<file path="config.mk">
export PLATFORM = asap7
export DESIGN_NAME = serial_addsub_n
export DESIGN_NICKNAME = d
export VERILOG_FILES = /design/src/rtl/sum_pkg.sv /design/src/rtl/serial_addsub_slice.sv /design/src/rtl/serial_addsub_n.sv
export SDC_FILE = /design/constraint.sdc
export NUM_CORES = 1
export LEC_CHECK = 0
export ABC_CLOCK_PERIOD_IN_PS = 430
export BUFFER_PORTS_ARGS = -buffer_cell BUFx2_ASAP7_75t_R
export CORE_MARGIN = 2.5
export CORE_UTILIZATION = 35
export CORNER = BC
export DETAILED_ROUTE_END_ITERATION = 10
export RECOVER_POWER = 50
export SLEW_MARGIN = 25
export SYNTH_ARGS = -nofsm -noshare
export SYNTH_HDL_FRONTEND = slang
export SYNTH_SLANG_ARGS = --single-unit
</file>
<file path="constraint.sdc">
# times in ps, capacitances in fF
create_clock -name clk -period 430 [get_ports clk]
set_clock_uncertainty 20 [all_clocks]
set_input_delay 86 -clock clk [delete_from_list [all_inputs] [get_ports clk]]
set_output_delay 86 -clock clk [all_outputs]
set_load 1 [all_outputs]
</file>
<file path="src/rtl/sum_pkg.sv">
// Shared types and constants for the bit-serial adder/subtractor.
//   state_e    : sequencer states
//   DEF_N      : default operand width
//   DEF_CC     : default cycles per operation
//   DEF_W      : default chunk width (DEF_N / DEF_CC)
//   cnt_w()    : chunk counter width, $clog2(cc) but never below 1
package sum_pkg;

  typedef enum logic [0:0] {
    IDLE = 1'b0,
    RUN  = 1'b1
  } state_e;

  localparam int DEF_N  = 128;
  localparam int DEF_CC = 64;
  localparam int DEF_W  = DEF_N / DEF_CC;

  function automatic int cnt_w(input int cc);
    return (cc <= 1) ? 1 : $clog2(cc);
  endfunction

endpackage

</file>
<file path="src/rtl/serial_addsub_slice.sv">
// Combinational W-bit ripple slice of the serial adder/subtractor.
// In subtract mode b is inverted here; the +1 of the two's complement is
// supplied by the caller through cin on the first chunk.
//   a, b      in  W  operand chunks
//   cin       in  1  carry into bit 0
//   sub       in  1  1 = invert b
//   r         out W  sum chunk
//   cout      out 1  carry out of the MSB
//   c_msb_in  out 1  carry into the MSB (only built when SUM_OVF_EN is defined)
module serial_addsub_slice
  import sum_pkg::*;
#(
  parameter int W = DEF_W
) (
  input  logic [W-1:0] a,
  input  logic [W-1:0] b,
  input  logic         cin,
  input  logic         sub,
  output logic [W-1:0] r,
  output logic         cout
`ifdef SUM_OVF_EN
  ,
  output logic         c_msb_in
`endif
);

  logic [W-1:0] b_x;

  always_comb begin
    b_x = b ^ {W{sub}};
    {cout, r} = {1'b0, a} + {1'b0, b_x} + {{W{1'b0}}, cin};
  end

`ifdef SUM_OVF_EN
  // sum bit = a ^ b ^ carry_in, so the MSB carry-in falls out of the result bit.
  assign c_msb_in = r[W-1] ^ a[W-1] ^ b_x[W-1];
`endif

endmodule

</file>
<file path="src/rtl/serial_addsub_n.sv">
// Bit-serial N-bit adder/subtractor: one operation spans CC cycles, W = N/CC
// bits per cycle, least significant chunk first. The inter-chunk carry lives
// in a register, so the combinational path is only W bits wide.
// Optional feature macro: SUM_OVF_EN adds the signed-overflow output ovf.
//   clk      in   1  clock, rising edge
//   rst      in   1  asynchronous reset, active-low
//   start    in   1  begin an operation; chunk 0 of a/b sampled this cycle
//   sub      in   1  mode sampled with start: 0 = a+b, 1 = a-b
//   a, b     in   W  operand chunks for the current cycle
//   c        out  W  registered result chunk
//   c_valid  out  1  c holds a valid chunk
//   busy     out  1  operation in progress (cycle after start .. last chunk sampled)
//   done     out  1  one-cycle pulse with the last valid chunk
//   cout     out  1  final carry while done=1 (sub: 1 = no borrow)
//   ovf      out  1  signed overflow while done=1 (SUM_OVF_EN only)
//
// state | meaning
// IDLE  | waiting for start; a start here processes chunk 0
// RUN   | processing chunk cnt_q each cycle, until chunk CC-1
module serial_addsub_n
  import sum_pkg::*;
#(
  parameter  int N  = DEF_N,
  parameter  int CC = DEF_CC,
  localparam int W  = N / CC
) (
  input  logic         clk,
  input  logic         rst,
  input  logic         start,
  input  logic         sub,
  input  logic [W-1:0] a,
  input  logic [W-1:0] b,
  output logic [W-1:0] c,
  output logic         c_valid,
  output logic         busy,
  output logic         done,
  output logic         cout
`ifdef SUM_OVF_EN
  ,
  output logic         ovf
`endif
);

  localparam int                CNT_W    = cnt_w(CC);
  localparam logic [CNT_W-1:0]  LAST_CNT = CNT_W'(CC - 1);

  if (CC < 1 || (N % CC) != 0) begin : g_bad_cfg
    $error("serial_addsub_n: N must be a positive multiple of CC");
  end

  state_e             state_q, state_d;
  logic [CNT_W-1:0]   cnt_q, cnt_d;
  logic               carry_q, carry_d;
  logic               sub_q, sub_d;
  logic [W-1:0]       c_q, c_d;
  logic               c_valid_q, c_valid_d;
  logic               busy_q, busy_d;
  logic               done_q, done_d;
  logic               cout_q, cout_d;

  logic               is_idle;
  logic               active;
  logic               last;
  logic               s_cur;
  logic               cin;
  logic [W-1:0]       r;
  logic               cy;

`ifdef SUM_OVF_EN
  logic               ovf_q, ovf_d;
  logic               c_msb_in;
`endif

  serial_addsub_slice #(
    .W (W)
  ) u_slice (
    .a        (a),
    .b        (b),
    .cin      (cin),
    .sub      (s_cur),
    .r        (r),
    .cout     (cy)
`ifdef SUM_OVF_EN
    ,
    .c_msb_in (c_msb_in)
`endif
  );

  always_comb begin
    is_idle = (state_q == IDLE);
    // In IDLE a start launches chunk 0; in RUN every cycle is a chunk and
    // a stray start is simply ignored.
    active  = is_idle ? start : 1'b1;
    // Mode comes straight from the port on chunk 0, from the latch afterwards.
    s_cur   = is_idle ? sub : sub_q;
    // Chunk 0 carries in the +1 of the two's complement when subtracting.
    cin     = is_idle ? sub : carry_q;
    // cnt_q is 0 in IDLE, so CC==1 finishes on the start cycle itself.
    last    = active && (cnt_q == LAST_CNT);

    state_d   = state_q;
    cnt_d     = cnt_q;
    carry_d   = carry_q;
    sub_d     = (is_idle && start) ? sub : sub_q;
    c_d       = c_q;
    if (active) begin
      c_d = r;
      if (last) begin
        state_d = IDLE;
        cnt_d   = '0;
        carry_d = 1'b0;
      end else begin
        state_d = RUN;
        cnt_d   = cnt_q + CNT_W'(1);
        carry_d = cy;
      end
    end
    c_valid_d = active;
    busy_d    = active && !last;
    done_d    = last;
    cout_d    = last && cy;
`ifdef SUM_OVF_EN
    ovf_d     = last && (c_msb_in ^ cy);
`endif
  end

  always_ff @(posedge clk or negedge rst) begin
    if (!rst) begin
      state_q   <= IDLE;
      cnt_q     <= '0;
      carry_q   <= 1'b0;
      sub_q     <= 1'b0;
      c_q       <= '0;
      c_valid_q <= 1'b0;
      busy_q    <= 1'b0;
      done_q    <= 1'b0;
      cout_q    <= 1'b0;
`ifdef SUM_OVF_EN
      ovf_q     <= 1'b0;
`endif
    end else begin
      state_q   <= state_d;
      cnt_q     <= cnt_d;
      carry_q   <= carry_d;
      sub_q     <= sub_d;
      c_q       <= c_d;
      c_valid_q <= c_valid_d;
      busy_q    <= busy_d;
      done_q    <= done_d;
      cout_q    <= cout_d;
`ifdef SUM_OVF_EN
      ovf_q     <= ovf_d;
`endif
    end
  end

  assign c       = c_q;
  assign c_valid = c_valid_q;
  assign busy    = busy_q;
  assign done    = done_q;
  assign cout    = cout_q;
`ifdef SUM_OVF_EN
  assign ovf     = ovf_q;
`endif

endmodule

</file>
# After elaboration in Yosys (flattened, before gate mapping)
# Cells that the tools add are included.
# W data, S select, Z words.
[totals]
ff_bits = 15
inputBits = 8
output_inout_bits = 6
wordCells = 26
[classes]
n_addsub = 3
eq_ne = 1
n_mux = 6
bitwise = 2
reduce_logical = 5
[op_table]
columns = ["operator", "n"]
rows = [
  ["$add A6 B1 Y6 const B", 1],
  ["$eq A6 B6 Y1 const B", 1],
  ["$mux W6", 1],
  ["$mux W1", 5],
  ["$logic_and A1 B1 Y1", 4],
  ["$add A2 B2 Y3", 1],
  ["$add A3 B1 Y3", 1],
  ["$xor A2 B2 Y2", 1],
  ["$logic_not A1 Y1", 1],
  ["$not A1 Y1", 1],
]

# Logic depth before layout (Yosys ltp)
# Gate-level depths: netlist of the first run.
[logic_depth]
ltp_word = 5
mapped_depth = 9
depth_no_buf = 8

# Cells and area by module
# Synthesis of the first run repeated with hierarchy kept, for this count alone.
[unflattened]
cells_unflattened = 64
area_unflattened_um2 = 10.468
[by_module_without_submodules]
columns = ["mod", "n_inst", "cells_per_inst", "area_each_um2", "seq_area_each_um2"]
rows = [
  ["serial_addsub_n", 1, 56, 9.535, 5.686],
  ["serial_addsub_slice", 1, 8, 0.933, 0.000],
]

# Worst setup path before layout of the first run
# No wires, ideal clock.
[synth_path]
kind = "input -> register"
startpoint = "input port sub"
endpoint = "register carry_q"
setup_ps = 14.9
t_arrival_ps = 216.3
required_ps = 395.1
setup_slack_ps = 178.8
cell_stages = 8
path_buffers = 0
path_cell_list = "NAND2x1 -> OAI21x1 -> XNOR2x2 -> FAx1 -> INVx1 -> FAx1 -> OA21x2 -> AO32x1"
[synth_via]
elab_chain_len = 5
word_cells_on_any_way = 6
classes_between = "add/sub: 2; mux: 3; bitwise: 1"
[synth_rtl]
columns = ["element", "line", "text"]
rows = [
  ["start, declared", "serial_addsub_n.sv:30", "input logic sub,"],
  ["$mux W1", "serial_addsub_n.sv:95", "s_cur = is_idle ? sub : sub_q;"],
  ["$xor A2 B2 Y2", "serial_addsub_slice.sv:30", "b_x = b ^ {W{sub}};"],
  ["$add A2 B2 Y3", "serial_addsub_slice.sv:31", "{cout, r} = {1'b0, a} + {1'b0, b_x} + {{W{1'b0}}, cin};"],
  ["$add A3 B1 Y3 *", "serial_addsub_slice.sv:31", ""],
  ["$mux W1 *", "serial_addsub_n.sv:108", "if (last) begin"],
  ["end signal, assigned", "serial_addsub_n.sv:144", "carry_q <= carry_d;"],
  ["end, declared", "serial_addsub_n.sv:53", "logic carry_q, carry_d;"],
]
# Every way passes the cells marked *; elsewhere a longest branch is shown, timed or not.
# A chain may end at the register's enable or synchronous reset.

# Worst setup path in the final report of the first run
[layout_path]
startpoint = "register state_q"
endpoint = "register carry_q"
[layout_via]
elab_chain_len = 5
word_cells_on_any_way = 8
classes_between = "add/sub: 2; mux: 4; bitwise: 1; reduce/logical: 1"
[layout_rtl]
columns = ["element", "line", "text"]
rows = [
  ["start, declared", "serial_addsub_n.sv:51", "state_e state_q, state_d;"],
  ["start signal, assigned", "serial_addsub_n.sv:142", "state_q <= state_d;"],
  ["$mux W1", "serial_addsub_n.sv:95", ""],
  ["$xor A2 B2 Y2", "serial_addsub_slice.sv:30", ""],
  ["$add A2 B2 Y3", "serial_addsub_slice.sv:31", ""],
  ["$add A3 B1 Y3", "serial_addsub_slice.sv:31", ""],
  ["$mux W1", "serial_addsub_n.sv:108", ""],
]
# Parallel ways exist; a longest one is shown, timed or not.

==> qor.log, run 1 <==
qor: worst_setup_path.crit_path_cell_trace NAND2x1 -> OAI21x1 -> XNOR2x2 -> FAx1 -> INVx1 -> FAx1 -> OA21x2 -> AO32x1
qor: placement.io_buffers 13
qor: route.detailroute.wirelength.m3 73 um
qor: sta.final.setup.worst_slack 166 ps
qor: worst_setup_path.timing.critical_path.fanout_max 12
qor: route.viasPerCell 4.64
qor: worst_setup_path.cp_slowest_cell DFFASRHQNx1_ASAP7_75t_R
qor: worst_hold_path.worstHoldEndpoint carry_q
qor: worst_setup_path.critPathMaxStageDelay 75 ps
qor: die.die_width 10.6 um
qor: worst_setup_path.critical_path.top_delay_family flip-flops
qor: clock_network.cts-root-to-sink-buffers 2
qor: clock_network.numCtsBuffers 3
qor: cells_and_area.layout.filler_cells 158
qor: worst_hold_path.min_path_cells 2
qor: global_route.grt-ovfl-total 0
qor: worst_setup_path.reg2reg_path_depth 8
qor: global_route.grt_max_degree 16
qor: pwr.irDropWorstVdd 5.61 mV
qor: route.m2Wirelength 67 um
qor: sta.timing.final.hold_violations 0
qor: clock_network.holdBufCountCts 0
qor: synthesis.synth.yosys.warnings 1
qor: placement.placedInstanceArea 13.4 um2
qor: clock_network.clock_pin_slew_on_the_worst_setup_and_hold_paths 20 ps
qor: worst_setup_path.critPathRequiredTime 431 ps
qor: sta.minimum_clock_period 264 ps
qor: die.die_area 111 um2
qor: worst_setup_path.path_class flop to flop
qor: worst_hold_path.hold_class flop to flop
qor: synthesis.async_reset_ff_share 100%
qor: sta.max-slew-margin-rel 75.6%
qor: pwr.power_density 17700 nW/um2
qor: cells_and_area.area_delta_synth_final 26.4%
qor: global_route.grt_usage 2.00%
qor: worst_setup_path.setup.reg_to_reg.worst_slack 166 ps
qor: clock_network.post-cts-setup-buffer-count 0
qor: synthesis.netlist_top_cells_area DFFASRHQNx1_ASAP7_75t_R, XNOR2x2_ASAP7_75t_R, INVx1_ASAP7_75t_R
qor: route.top_layer M5
qor: cells_and_area.layout.cell_area.non_filler 13.7 um2
qor: cells_and_area.drive_above_1_share 33.7%
qor: clock_network.tritoncts_num_sinks 15
qor: sta.setup_repair_after_global_routing_missed_its_margin no
qor: global_route.grt_pass1_vias 631
qor: sta.setup_viol 0
qor: sta.timing.final.max_slew_violations 0
qor: worst_setup_path.cell_type_with_the_highest_occurrence_count_on_the_critical_path FAx1_ASAP7_75t_R
qor: worst_setup_path.regToRegStartpoint state_q
qor: synthesis.synth_area_leader_cell DFFASRHQNx1_ASAP7_75t_R
qor: sta.sum_of_negative_setup_slack 0 ps
qor: sta.min_period_over_period 61.4%
qor: synthesis.ys.flop_type DFFASRHQNx1_ASAP7_75t_R
qor: route.count_of_vias_placed_by_the_detailed_router 631
qor: route.drt_iter0_drc 8
qor: die.coreArea 28.3 um2
qor: route.drt_pre_antenna_iters 2
qor: worst_setup_path.timing.critical_path.arrival 265 ps
qor: worst_setup_path.critPathBufInv 1
qor: route.route.detailed.drc 0
qor: cells_and_area.antennaDiodeCount 0
qor: worst_setup_path.endpoint_kind flop
qor: worst_setup_path.startpoint_kind_of_the_worst_setup_timing_path flop
qor: placement.post-place-ws 155 ps
qor: clock_network.cts_htree_levels 1
qor: synthesis.synth.top_cell.area_share 52.6%
qor: route.route.final.wire_length 170 um
qor: clock_network.cts_root_buf BUFx2_ASAP7_75t_R
qor: synthesis.syn_area_per_cell 0.159 um2
qor: synthesis.synth.lib_cells_used.distinct 19
qor: route.final_ant_viol_nets 0
qor: clock_network.insertion_delay 31 ps
qor: cells_and_area.layout.nets 109
qor: die.floorplan.rows 19
qor: die.die_h 10.6 um
qor: synthesis.synth.cell_area 10.8 um2
qor: flow_run.maxCapViolations 0
qor: sta.maxClockFrequency 3790 MHz
qor: placement.dp_hpwl 143 um
qor: clock_network.tritoncts built
qor: route.m4RoutedLength 13 um
qor: status.run_status finished, final reports clean
qor: synthesis.ys_seq_elements 15
qor: die.initial_cell_density_of_the_core 38.3%
qor: worst_setup_path.r2r_end carry_q
qor: pwr.static-leakage-power 6.24 nW
qor: worst_hold_path.min_from carry_q
qor: global_route.first_pass_grt_wire_length 284 um
qor: die.floorplan.io_pins 14
qor: sta.worst-slew-pin-transition 78.1 ps
qor: placement.routabilityCongestion 0.453
qor: route.avg_wl_per_cell 1.25 um
qor: clock_network.post_cts.resized_instances 0
qor: synthesis.synth_seq_area_share 52.6%
qor: synthesis.synth_cells 68
==> where the power goes <==
part           internal [mW]  switching (mW)
clock network         0.0124          0.0164
registers             0.0821          0.0210
logic                 0.0691          0.0412
==> per-layer routing <==
metal / track usage [%] / vias up
M1: - / 253
M2: 4.32 / 346
M3: 3.29 / 23
M4: 1.12 / 9
M5: 1.20 / 0
M6: 0 / 0
M7: 0 / -
==> how the worst max path moves through the flow <==
stage	startpoint	end	slack, ps	depth (start not counted)
after detailed placement	sub	carry_q	155	9
after CTS	state_q	carry_q	165	8
after global placement	sub	carry_q	156	9
final	state_q	carry_q	166	8
after floorplan	sub	carry_q	179	8
after global routing	state_q	carry_q	156	8
==> area by class of cell <==
class / count / area (um2) / area share, %
sequential: 15 / 5.69 / 41.6
timing repair buffer: 13 / 0.948 / 6.93
clock buffer: 4 / 0.292 / 2.13
multi-input combinational: 36 / 4.33 / 31.7
tap: 38 / 1.11 / 8.10
inverter: 15 / 0.656 / 4.80
tie: 15 / 0.656 / 4.80
==> layout by cell type, fill, tap and decap left out, types with 3 or more instances in the layout <==
cell,count
BUFx2_ASAP7_75t_R,17
INVx1_ASAP7_75t_R,15
DFFASRHQNx1_ASAP7_75t_R,15
TIEHIx1_ASAP7_75t_R,15
XNOR2x2_ASAP7_75t_R,8
NAND2x1_ASAP7_75t_R,4
OA21x2_ASAP7_75t_R,3
AND2x2_ASAP7_75t_R,3
AND3x1_ASAP7_75t_R,3
AO21x1_ASAP7_75t_R,3
==> cells by family (layout without fill, tap and decap cells) <==
| logic type | count (synthesis) | count (layout) | synth area share [%] |
|---|---|---|---|
| other | 1 | 15 | 0.404 |
| adder cells (fa/ha/maj) | 2 | 2 | 3.77 |
| AND/OR/NAND/NOR | 14 | 14 | 11.6 |
| AO/OA/AOI/OAI | 12 | 12 | 12.8 |
| buffers and inverters | 16 | 32 | 7.01 |
| XOR/XNOR | 8 | 8 | 11.9 |
| flip-flops | 15 | 15 | 52.6 |
==> worst reg2reg max path: stages, from the launching register on <==
cell and delay (ps):
DFFASRHQNx1_ASAP7_75t_R 75, NAND2x1_ASAP7_75t_R 29, OAI21x1_ASAP7_75t_R 15, XNOR2x2_ASAP7_75t_R 24
FAx1_ASAP7_75t_R 17, INVx1_ASAP7_75t_R 14, FAx1_ASAP7_75t_R 23, OA21x2_ASAP7_75t_R 19
AO32x1_ASAP7_75t_R 17
==> cells in the mapped netlist (2+ instances only) <==
master	count
AND2x2_ASAP7_75t_R	3
AND3x1_ASAP7_75t_R	3
AO21x1_ASAP7_75t_R	3
AOI211x1_ASAP7_75t_R	2
DFFASRHQNx1_ASAP7_75t_R	15
FAx1_ASAP7_75t_R	2
INVx1_ASAP7_75t_R	14
NAND2x1_ASAP7_75t_R	4
OA211x2_ASAP7_75t_R	2
OA21x2_ASAP7_75t_R	3
OR4x1_ASAP7_75t_R	2
XNOR2x2_ASAP7_75t_R	8
==> through the flow <==
stage | power (mW) | utilization (%) | hold WS [ps] | instances
global route | 0.252 | 48.4 | 32.3 | 136
detailed placement | 0.217 | 47.4 | 30.5 | 132
CTS | 0.245 | 48.5 | 30.6 | 136
floorplan | 0.201 | - | 25.7 | 82
finish | 0.242 | 48.4 | 30.3 | 136
global placement | 0.216 | 47.4 | 30.7 | 132
==> sequential cells by signal, indices dropped and copies added (netlist names) <==
| register | flops |
|---|---|
| cnt_q | 6 |
| done | 1 |
| sub_q | 1 |
| c | 2 |
| busy | 1 |
| carry_q | 1 |
| c_valid | 1 |
| state_q | 1 |
| cout | 1 |
Note: power is estimated with default switching activity, not from simulation.
==> run 2: changes to the inputs <==
- ABC_AREA: unset -> 1
- ABC_CLOCK_PERIOD_IN_PS: 430 -> 240
- clock period: 430 -> 240 ps (I/O delays scaled with it)
==> qor.log, run 2 <==
qor: status.run_status finished, final reports clean [unchanged]
qor: placement.dp_hpwl 147 um [was 143 um]
qor: worst_setup_path.timing.critical_path.arrival 232 ps [was 265 ps]
qor: die.initial_cell_density_of_the_core 38.8% [was 38.3%]
qor: worst_setup_path.reg2reg_path_depth 9 [was 8]
qor: placement.placedInstanceArea 13.9 um2 [was 13.4 um2]
qor: pwr.power_density 31600 nW/um2 [was 17700 nW/um2]
qor: synthesis.synthTopCellsByCount INVx1_ASAP7_75t_R, DFFASRHQNx1_ASAP7_75t_R, AO21x1_ASAP7_75t_R, NOR2x1_ASAP7_75t_R, XOR2x2_ASAP7_75t_R [was DFFASRHQNx1_ASAP7_75t_R, INVx1_ASAP7_75t_R, XNOR2x2_ASAP7_75t_R]
qor: clock_network.cts_root_buf BUFx2_ASAP7_75t_R [unchanged]
qor: synthesis.synth.cell_area 11.0 um2 [was 10.8 um2]
qor: sta.sum_of_negative_setup_slack 0 ps [unchanged]
qor: synthesis.synth_area_leader_cell DFFASRHQNx1_ASAP7_75t_R [unchanged]
qor: worst_setup_path.cp_slowest_cell DFFASRHQNx1_ASAP7_75t_R [unchanged]
qor: cells_and_area.register_area 5.69 um2 [unchanged]
qor: clock_network.cts_htree_levels 1 [unchanged]
qor: synthesis.synth.top_cell.area_share 51.9% [was 52.6%]
qor: cells_and_area.antennaDiodeCount 0 [unchanged]
qor: cells_and_area.layout.cells.most_common INVx1_ASAP7_75t_R [was BUFx2_ASAP7_75t_R]
qor: synthesis.synth.yosys.warnings 1 [unchanged]
qor: clock_network.insertion_delay 31 ps [about the same]
qor: clock_network.clock_pin_slew_on_the_worst_setup_and_hold_paths 19 ps [was 20 ps]
qor: route.drt_pre_antenna_iters 2 [unchanged]
qor: cells_and_area.largest_reg_flops 6 [unchanged]
qor: die.floorplan.io_pins 14 [unchanged]
qor: sta.setup_viol 0 [unchanged]
qor: pwr.static-leakage-power 6.83 nW [was 6.24 nW]
qor: die.die_width 10.6 um [about the same]
qor: global_route.grt-ovfl-total 0 [unchanged]
qor: sta.worst-slew-pin-transition 46.1 ps [was 78.1 ps]
qor: sta.worst_hold_slack 10.5 ps [was 30.3 ps]
qor: synthesis.ys.flop_type DFFASRHQNx1_ASAP7_75t_R [unchanged]
qor: cells_and_area.layout.cell_area.non_filler 14.2 um2 [was 13.7 um2]
qor: worst_setup_path.crit_path_cell_trace BUFx6f -> INVx4 -> AO21x1 -> XNOR2x2 -> FAx1 -> INVx1 -> FAx1 -> INVx1 -> OAI21x1 [was NAND2x1 -> OAI21x1 -> XNOR2x2 -> FAx1 -> INVx1 -> FAx1 -> OA21x2 -> AO32x1]
qor: sta.setup_repair_after_global_routing_missed_its_margin no [unchanged]
qor: placement.io_buffers 13 [unchanged]
qor: die.die_h 10.6 um [about the same]
qor: clock_network.cts-root-to-sink-buffers 2 [unchanged]
qor: sta.timing.final.max_slew_violations 0 [unchanged]
qor: worst_hold_path.hold_class primary input to async pin [was flop to flop]
qor: route.route.detailed.drc 0 [unchanged]
qor: synthesis.synth-adder-area-share 3.73% [was 3.77%]
qor: route.count_of_vias_placed_by_the_detailed_router 644 [was 631]
qor: route.viasPerCell 4.47 [was 4.64]
qor: synthesis.xor_xnor_portion_of_the_synthesized_cell_area 10.4% [was 11.9%]
qor: clock_network.numCtsBuffers 3 [unchanged]
qor: sta.max-slew-margin-rel 85.6% [was 75.6%]
qor: cells_and_area.area_delta_synth_final 29.8% [was 26.4%]
qor: synthesis.synth.lib_cells_used.distinct 19 [unchanged]
qor: placement.routabilityCongestion 0.449 [was 0.453]
qor: pwr.fin_total_pwr 450 uW [was 242 uW]
qor: global_route.grt_usage 2.10% [was 2.00%]
qor: global_route.grt_pass1_vias 640 [was 631]
qor: worst_setup_path.critPathMaxStageDelay 54 ps [was 75 ps]
qor: route.avg_wl_per_cell 1.17 um [was 1.25 um]
qor: global_route.first_pass_grt_wire_length 291 um [was 284 um]
qor: worst_setup_path.startpoint_kind_of_the_worst_setup_timing_path flop [unchanged]
qor: synthesis.synth_cells 72 [was 68]
qor: die.die_area 112 um2 [was 111 um2]
qor: cells_and_area.multiInputGateArea 4.20 um2 [was 4.33 um2]
qor: synthesis.synth_compound_gate_area_share 8.52% [was 12.8%]
qor: worst_setup_path.worstSetupPathDepth 9 [was 8]
qor: clock_network.post_cts.resized_instances 0 [unchanged]
qor: die.floorplan.rows 19 [unchanged]
qor: synthesis.synth_comb_area_leader simple AND/OR/NAND/NOR gates [was compound AO/OA/AOI/OAI gates]
qor: sta.timing.final.hold_violations 0 [unchanged]
qor: worst_setup_path.path_class flop to flop [unchanged]
qor: route.final_ant_viol_nets 0 [unchanged]
qor: clock_network.tritoncts built [unchanged]
qor: worst_setup_path.critPathRequiredTime 240 ps [was 431 ps]
qor: route.route.final.wire_length 169 um [was 170 um]
qor: worst_setup_path.timing.critical_path.fanout_max 4 [was 12]
qor: cells_and_area.drive_above_1_share 30.2% [was 33.7%]
qor: synthesis.post-synth-top-count-cell INVx1_ASAP7_75t_R [was DFFASRHQNx1_ASAP7_75t_R]
qor: synthesis.ys_seq_elements 15 [unchanged]
qor: flow_run.maxCapViolations 0 [unchanged]
qor: cells_and_area.registers.top_by_ff_count cnt_q [unchanged]
qor: synthesis.syn_area_per_cell 0.152 um2 [was 0.159 um2]
qor: die.coreArea 28.3 um2 [unchanged]
qor: pwr.irDropWorstVdd 12.3 mV [was 5.61 mV]
qor: sta.min_period_over_period 96.5% [was 61.4%]
qor: sta.maxClockFrequency 4320 MHz [was 3790 MHz]
qor: worst_setup_path.endpoint_kind flop [unchanged]
qor: cells_and_area.layout.filler_cells 162 [was 158]
qor: synthesis.synth_seq_area_share 51.9% [was 52.6%]
qor: synthesis.netlist_top_cells_area DFFASRHQNx1_ASAP7_75t_R, INVx1_ASAP7_75t_R, XOR2x2_ASAP7_75t_R [was DFFASRHQNx1_ASAP7_75t_R, XNOR2x2_ASAP7_75t_R, INVx1_ASAP7_75t_R]
qor: worst_setup_path.critical_path.top_delay_family flip-flops [unchanged]
qor: synthesis.synth_simple_gate_area_share 15.7% [was 11.6%]
qor: worst_setup_path.critPathBufInv 4 [was 1]
qor: global_route.grt_max_degree 16 [unchanged]
qor: sta.minimum_clock_period 231 ps [was 264 ps]
qor: clock_network.tritoncts_num_sinks 15 [unchanged]
qor: synthesis.async_reset_ff_share 100% [unchanged]
qor: cells_and_area.most_frequent_cells_in_the_layout INVx1_ASAP7_75t_R, BUFx2_ASAP7_75t_R, DFFASRHQNx1_ASAP7_75t_R, TIEHIx1_ASAP7_75t_R [was BUFx2_ASAP7_75t_R, INVx1_ASAP7_75t_R, DFFASRHQNx1_ASAP7_75t_R, TIEHIx1_ASAP7_75t_R, XNOR2x2_ASAP7_75t_R]
qor: cells_and_area.layout.nets 117 [was 109]
qor: route.drt_iter0_drc 15 [was 8]
==> run 2: per-stage QoR <==
step                      worst slack, ps  util (%)  cells
final                                8.50      50.3    144
after global routing                0.479      50.3    144
after CTS                            6.94      50.3    144
after detailed placement             7.58      49.0    139
after global placement               8.53      49.0    139
after floorplan                      9.86         -     86
==> run 2: worst paths after layout <==
kind	start	end	slack [ps]
setup / recovery	state_q	carry_q	9
hold / removal	rst	cout	11
setup reg to reg	state_q	carry_q	9
hold reg to reg	cnt_q[4]	cnt_q[4]	20
max in group asynchronous	rst	sub_q	180
min in group clk	sub	sub_q	19
==> run 2: logic make-up (layout without fill, tap and decap cells) <==
kind of cell,count (synthesis),count (layout)
other cells,1,15
buf+inv,22,42
fa+ha+maj,2,2
flops,15,15
xor+xnor,7,7
compound gates,9,9
simple gates,16,16
==> run 2: metal layers <==
| metal | vias up | GRT usage, % | wire [um] |
|---|---|---|---|
| M7 | - | 0 | 0 |
| M1 | 253 | - | - |
| M5 | 0 | 1.34 | 15 |
| M3 | 27 | 3.56 | 72 |
| M4 | 11 | 0.933 | 16 |
| M6 | 0 | 0 | 0 |
| M2 | 353 | 4.54 | 64 |
==> run 2: report_power, final <==
group	internal [mW]	switching [mW]	total, mW
clock	0.0222	0.0294	0.0516
sequential	0.149	0.0273	0.177
combinational	0.112	0.109	0.221
total	0.284	0.165	0.450
==> run 2: cell type report <==
class                      count  share of cell area (%)
sequential                    15                    40.0
multi-input combinational     34                    29.5
clock buffer                   4                    2.05
timing repair buffer          16                    8.82
tie                           15                    4.62
inverter                      22                    7.18
tap                           38                    7.79
==> run 2: repair_timing <==
action	CTS	global route
setup buffers	0	0
hold endpoints to repair	15	0
hold buffers	1	0
==> run 2: worst register-to-register path, stage by stage, from the launching register on <==
cell                     delay [ps]
DFFASRHQNx1_ASAP7_75t_R          54
BUFx6f_ASAP7_75t_R               20
INVx4_ASAP7_75t_R                 5
AO21x1_ASAP7_75t_R               17
XNOR2x2_ASAP7_75t_R              29
FAx1_ASAP7_75t_R                 17
INVx1_ASAP7_75t_R                14
FAx1_ASAP7_75t_R                 19
INVx1_ASAP7_75t_R                14
OAI21x1_ASAP7_75t_R              11
==> run 3: changes to the inputs <==
--- a/config.mk
+++ b/config.mk
@@ -8,4 +8,5 @@
 export ABC_AREA = 1
-export ABC_CLOCK_PERIOD_IN_PS = 240
+export ABC_CLOCK_PERIOD_IN_PS = 250
 export BUFFER_PORTS_ARGS = -buffer_cell BUFx2_ASAP7_75t_R
+export CORE_ASPECT_RATIO = 0.75
 export CORE_MARGIN = 2.5
==> constraint.sdc (replaced) <==
# times in ps, capacitances in fF
create_clock -name clk -period 250 [get_ports clk]
set_clock_uncertainty 20 [all_clocks]
set_input_delay 50 -clock clk [delete_from_list [all_inputs] [get_ports clk]]
set_output_delay 50 -clock clk [all_outputs]
set_load 0.5 [all_outputs]
==> qor.log, run 3 (synthesis gave the netlist of run 2 again) <==
qor: status.run_status finished, final reports clean [unchanged]
qor: worst_setup_path.critical_path.top_delay_family flip-flops [unchanged]
qor: clock_network.insertion_delay 31 ps [about the same]
qor: global_route.grt_max_degree 16 [unchanged]
qor: worst_setup_path.cp_slowest_cell DFFASRHQNx1_ASAP7_75t_R [unchanged]
qor: worst_setup_path.startpoint_kind_of_the_worst_setup_timing_path flop [unchanged]
qor: route.route.final.wire_length 157 um [was 169 um]
qor: worst_setup_path.crit_path_cell_trace AND2x2 -> AO21x1 -> XNOR2x2 -> FAx1 -> INVx1 -> FAx1 -> INVx1 -> OAI21x1 [was BUFx6f -> INVx4 -> AO21x1 -> XNOR2x2 -> FAx1 -> INVx1 -> FAx1 -> INVx1 -> OAI21x1]
qor: cells_and_area.layout.nets 115 [was 117]
qor: worst_setup_path.critPathMaxStageDelay 63 ps [was 54 ps]
qor: clock_network.cts_htree_levels 1 [unchanged]
qor: clock_network.post_cts.resized_instances 0 [unchanged]
qor: placement.routabilityCongestion 0.469 [was 0.449]
qor: clock_network.holdBufCountCts 0 [was 1]
qor: cells_and_area.most_frequent_cells_in_the_layout INVx1_ASAP7_75t_R, BUFx2_ASAP7_75t_R, DFFASRHQNx1_ASAP7_75t_R, TIEHIx1_ASAP7_75t_R [unchanged]
qor: worst_setup_path.endpoint_kind flop [unchanged]
qor: global_route.first_pass_grt_wire_length 273 um [was 291 um]
qor: placement.dp_hpwl 141 um [was 147 um]
qor: worst_setup_path.critPathBufInv 2 [was 4]
qor: global_route.grt_pass1_vias 576 [was 640]
qor: cells_and_area.drive_above_1_share 28.8% [was 30.2%]
qor: global_route.grt_usage 1.86% [was 2.10%]
qor: sta.minimum_clock_period 241 ps [was 231 ps]
qor: worst_setup_path.r2r_end carry_q [unchanged]
qor: clock_network.post-cts-setup-buffer-count 0 [unchanged]
qor: route.final_ant_viol_nets 0 [unchanged]
qor: route.drt_iter0_drc 3 [was 15]
qor: worst_setup_path.regToRegStartpoint state_q [unchanged]
qor: sta.max-slew-margin-rel 84.4% [was 85.6%]
qor: worst_setup_path.critPathRequiredTime 247 ps [was 240 ps]
qor: sta.maxClockFrequency 4150 MHz [was 4320 MHz]
qor: die.coreArea 29.2 um2 [was 28.3 um2]
qor: route.drt_pre_antenna_iters 2 [unchanged]
qor: sta.timing.final.hold_violations 0 [unchanged]
qor: global_route.grt-ovfl-total 0 [unchanged]
qor: clock_network.cts_root_buf BUFx2_ASAP7_75t_R [unchanged]
qor: flow_run.maxCapViolations 0 [unchanged]
qor: route.detailroute.wirelength.m3 63 um [was 72 um]
qor: route.count_of_vias_placed_by_the_detailed_router 615 [was 644]
qor: die.die_width 11.5 um [was 10.6 um]
qor: sta.min_period_over_period 96.3% [was 96.5%]
qor: clock_network.tritoncts_num_sinks 15 [unchanged]
qor: placement.post-place-ws 12.8 ps [was 7.58 ps]
qor: die.die_h 9.84 um [was 10.6 um]
qor: pwr.static-leakage-power 6.50 nW [was 6.83 nW]
qor: cells_and_area.antennaDiodeCount 0 [unchanged]
qor: cells_and_area.largest_reg_flops 6 [unchanged]
qor: sta.sum_of_negative_setup_slack 0 ps [unchanged]
qor: worst_setup_path.timing.critical_path.arrival 238 ps [was 232 ps]
qor: cells_and_area.layout.cells.most_common INVx1_ASAP7_75t_R [unchanged]
qor: pwr.power_density 30600 nW/um2 [was 31600 nW/um2]
qor: clock_network.clock_pin_slew_on_the_worst_setup_and_hold_paths 20 ps [was 19 ps]
qor: worst_setup_path.path_class flop to flop [unchanged]
qor: worst_setup_path.timing.critical_path.fanout_max 6 [was 4]
qor: sta.final.setup.worst_slack 9.30 ps [was 8.50 ps]
qor: worst_setup_path.setup.reg_to_reg.worst_slack 9 ps [about the same]
qor: sta.worst-slew-pin-transition 50.0 ps [was 46.1 ps]
qor: route.viasPerCell 4.46 [was 4.47]
qor: clock_network.cts-root-to-sink-buffers 2 [unchanged]
qor: die.floorplan.io_pins 14 [unchanged]
qor: sta.setup_repair_after_global_routing_missed_its_margin no [unchanged]
qor: die.floorplan.rows 17 [was 19]
qor: route.route.detailed.drc 0 [unchanged]
qor: placement.io_buffers 13 [unchanged]
qor: route.avg_wl_per_cell 1.14 um [was 1.17 um]
qor: clock_network.numCtsBuffers 3 [unchanged]
qor: cells_and_area.layout.filler_cells 163 [was 162]
qor: route.m4RoutedLength 20 um [was 16 um]
qor: sta.setup_viol 0 [unchanged]
qor: worst_setup_path.reg2reg_path_depth 8 [was 9]
qor: die.die_area 113 um2 [was 112 um2]
qor: die.initial_cell_density_of_the_core 37.4% [was 38.8%]
qor: sta.timing.final.max_slew_violations 0 [unchanged]
qor: worst_hold_path.hold_class primary input to async pin [unchanged]
qor: pwr.irDropWorstVdd 4.69 mV [was 12.3 mV]
qor: cells_and_area.registers.top_by_ff_count cnt_q [unchanged]
qor: cells_and_area.area_delta_synth_final 26.6% [was 29.8%]
qor: route.m2Wirelength 65 um [was 64 um]
qor: clock_network.tritoncts built [unchanged]
## run 3: how the worst max path moves through the flow
stage	from	endpoint	cells past startpoint
3_5_place_dp	state_q	carry_q	8
3_3_place_gp	state_q	carry_q	8
2_1_floorplan	state_q	carry_q	8
4_1_cts	state_q	carry_q	8
5_1_grt	state_q	carry_q	8
6_report	state_q	carry_q	8
## run 3: routing by layer
| layer | share of wire (%) | GRT usage [%] | vias to the layer above |
|---|---|---|---|
| M7 | 0 | 0 | - |
| M6 | 0 | 0 | 0 |
| M5 | 5.1 | 0.614 | 0 |
| M4 | 13 | 1.49 | 6 |
| M3 | 40 | 2.99 | 39 |
| M2 | 41 | 4.13 | 321 |
| M1 | - | - | 249 |
## run 3: power by group
part | total (mW) | switching (mW) | leakage [nW] | internal [mW]
Combinational | 0.204 | 0.101 | 4.54 | 0.103
Sequential | 0.171 | 0.0275 | 1.78 | 0.143
Clock | 0.0491 | 0.0278 | 0.174 | 0.0213
## run 3: worst reg2reg max path: stages, from the launching register on
cell and delay [ps]:
DFFASRHQNx1_ASAP7_75t_R 63, AND2x2_ASAP7_75t_R 27, AO21x1_ASAP7_75t_R 20, XNOR2x2_ASAP7_75t_R 22, FAx1_ASAP7_75t_R 17, INVx1_ASAP7_75t_R 14, FAx1_ASAP7_75t_R 19, INVx1_ASAP7_75t_R 14
OAI21x1_ASAP7_75t_R 11
## run 3: through the flow
step / util [%] / std cells / area, um2 / power [mW] / hold WS [ps]
detailed placement: 46.2 / 133 / 13.5 / 0.380 / 20.5
finish: 47.4 / 138 / 13.9 / 0.424 / 11.6
global placement: 46.2 / 133 / 13.5 / 0.379 / 20.2
global route: 47.4 / 138 / 13.9 / 0.441 / 10.8
CTS: 47.2 / 137 / 13.8 / 0.428 / 0.774
floorplan: - / 86 / 11.6 / 0.351 / 13.1
## run 3: area by class of cell
class | instances | area, um2 | share of cell area (%)
flip-flops and latches | 15 | 5.69 | 41.0
multi-input cells | 34 | 4.20 | 30.3
well taps | 34 | 0.991 | 7.15
tie cells | 15 | 0.656 | 4.73
inverters | 22 | 1.02 | 7.36
repair buffers | 14 | 1.02 | 7.36
clock buffers | 4 | 0.292 | 2.10
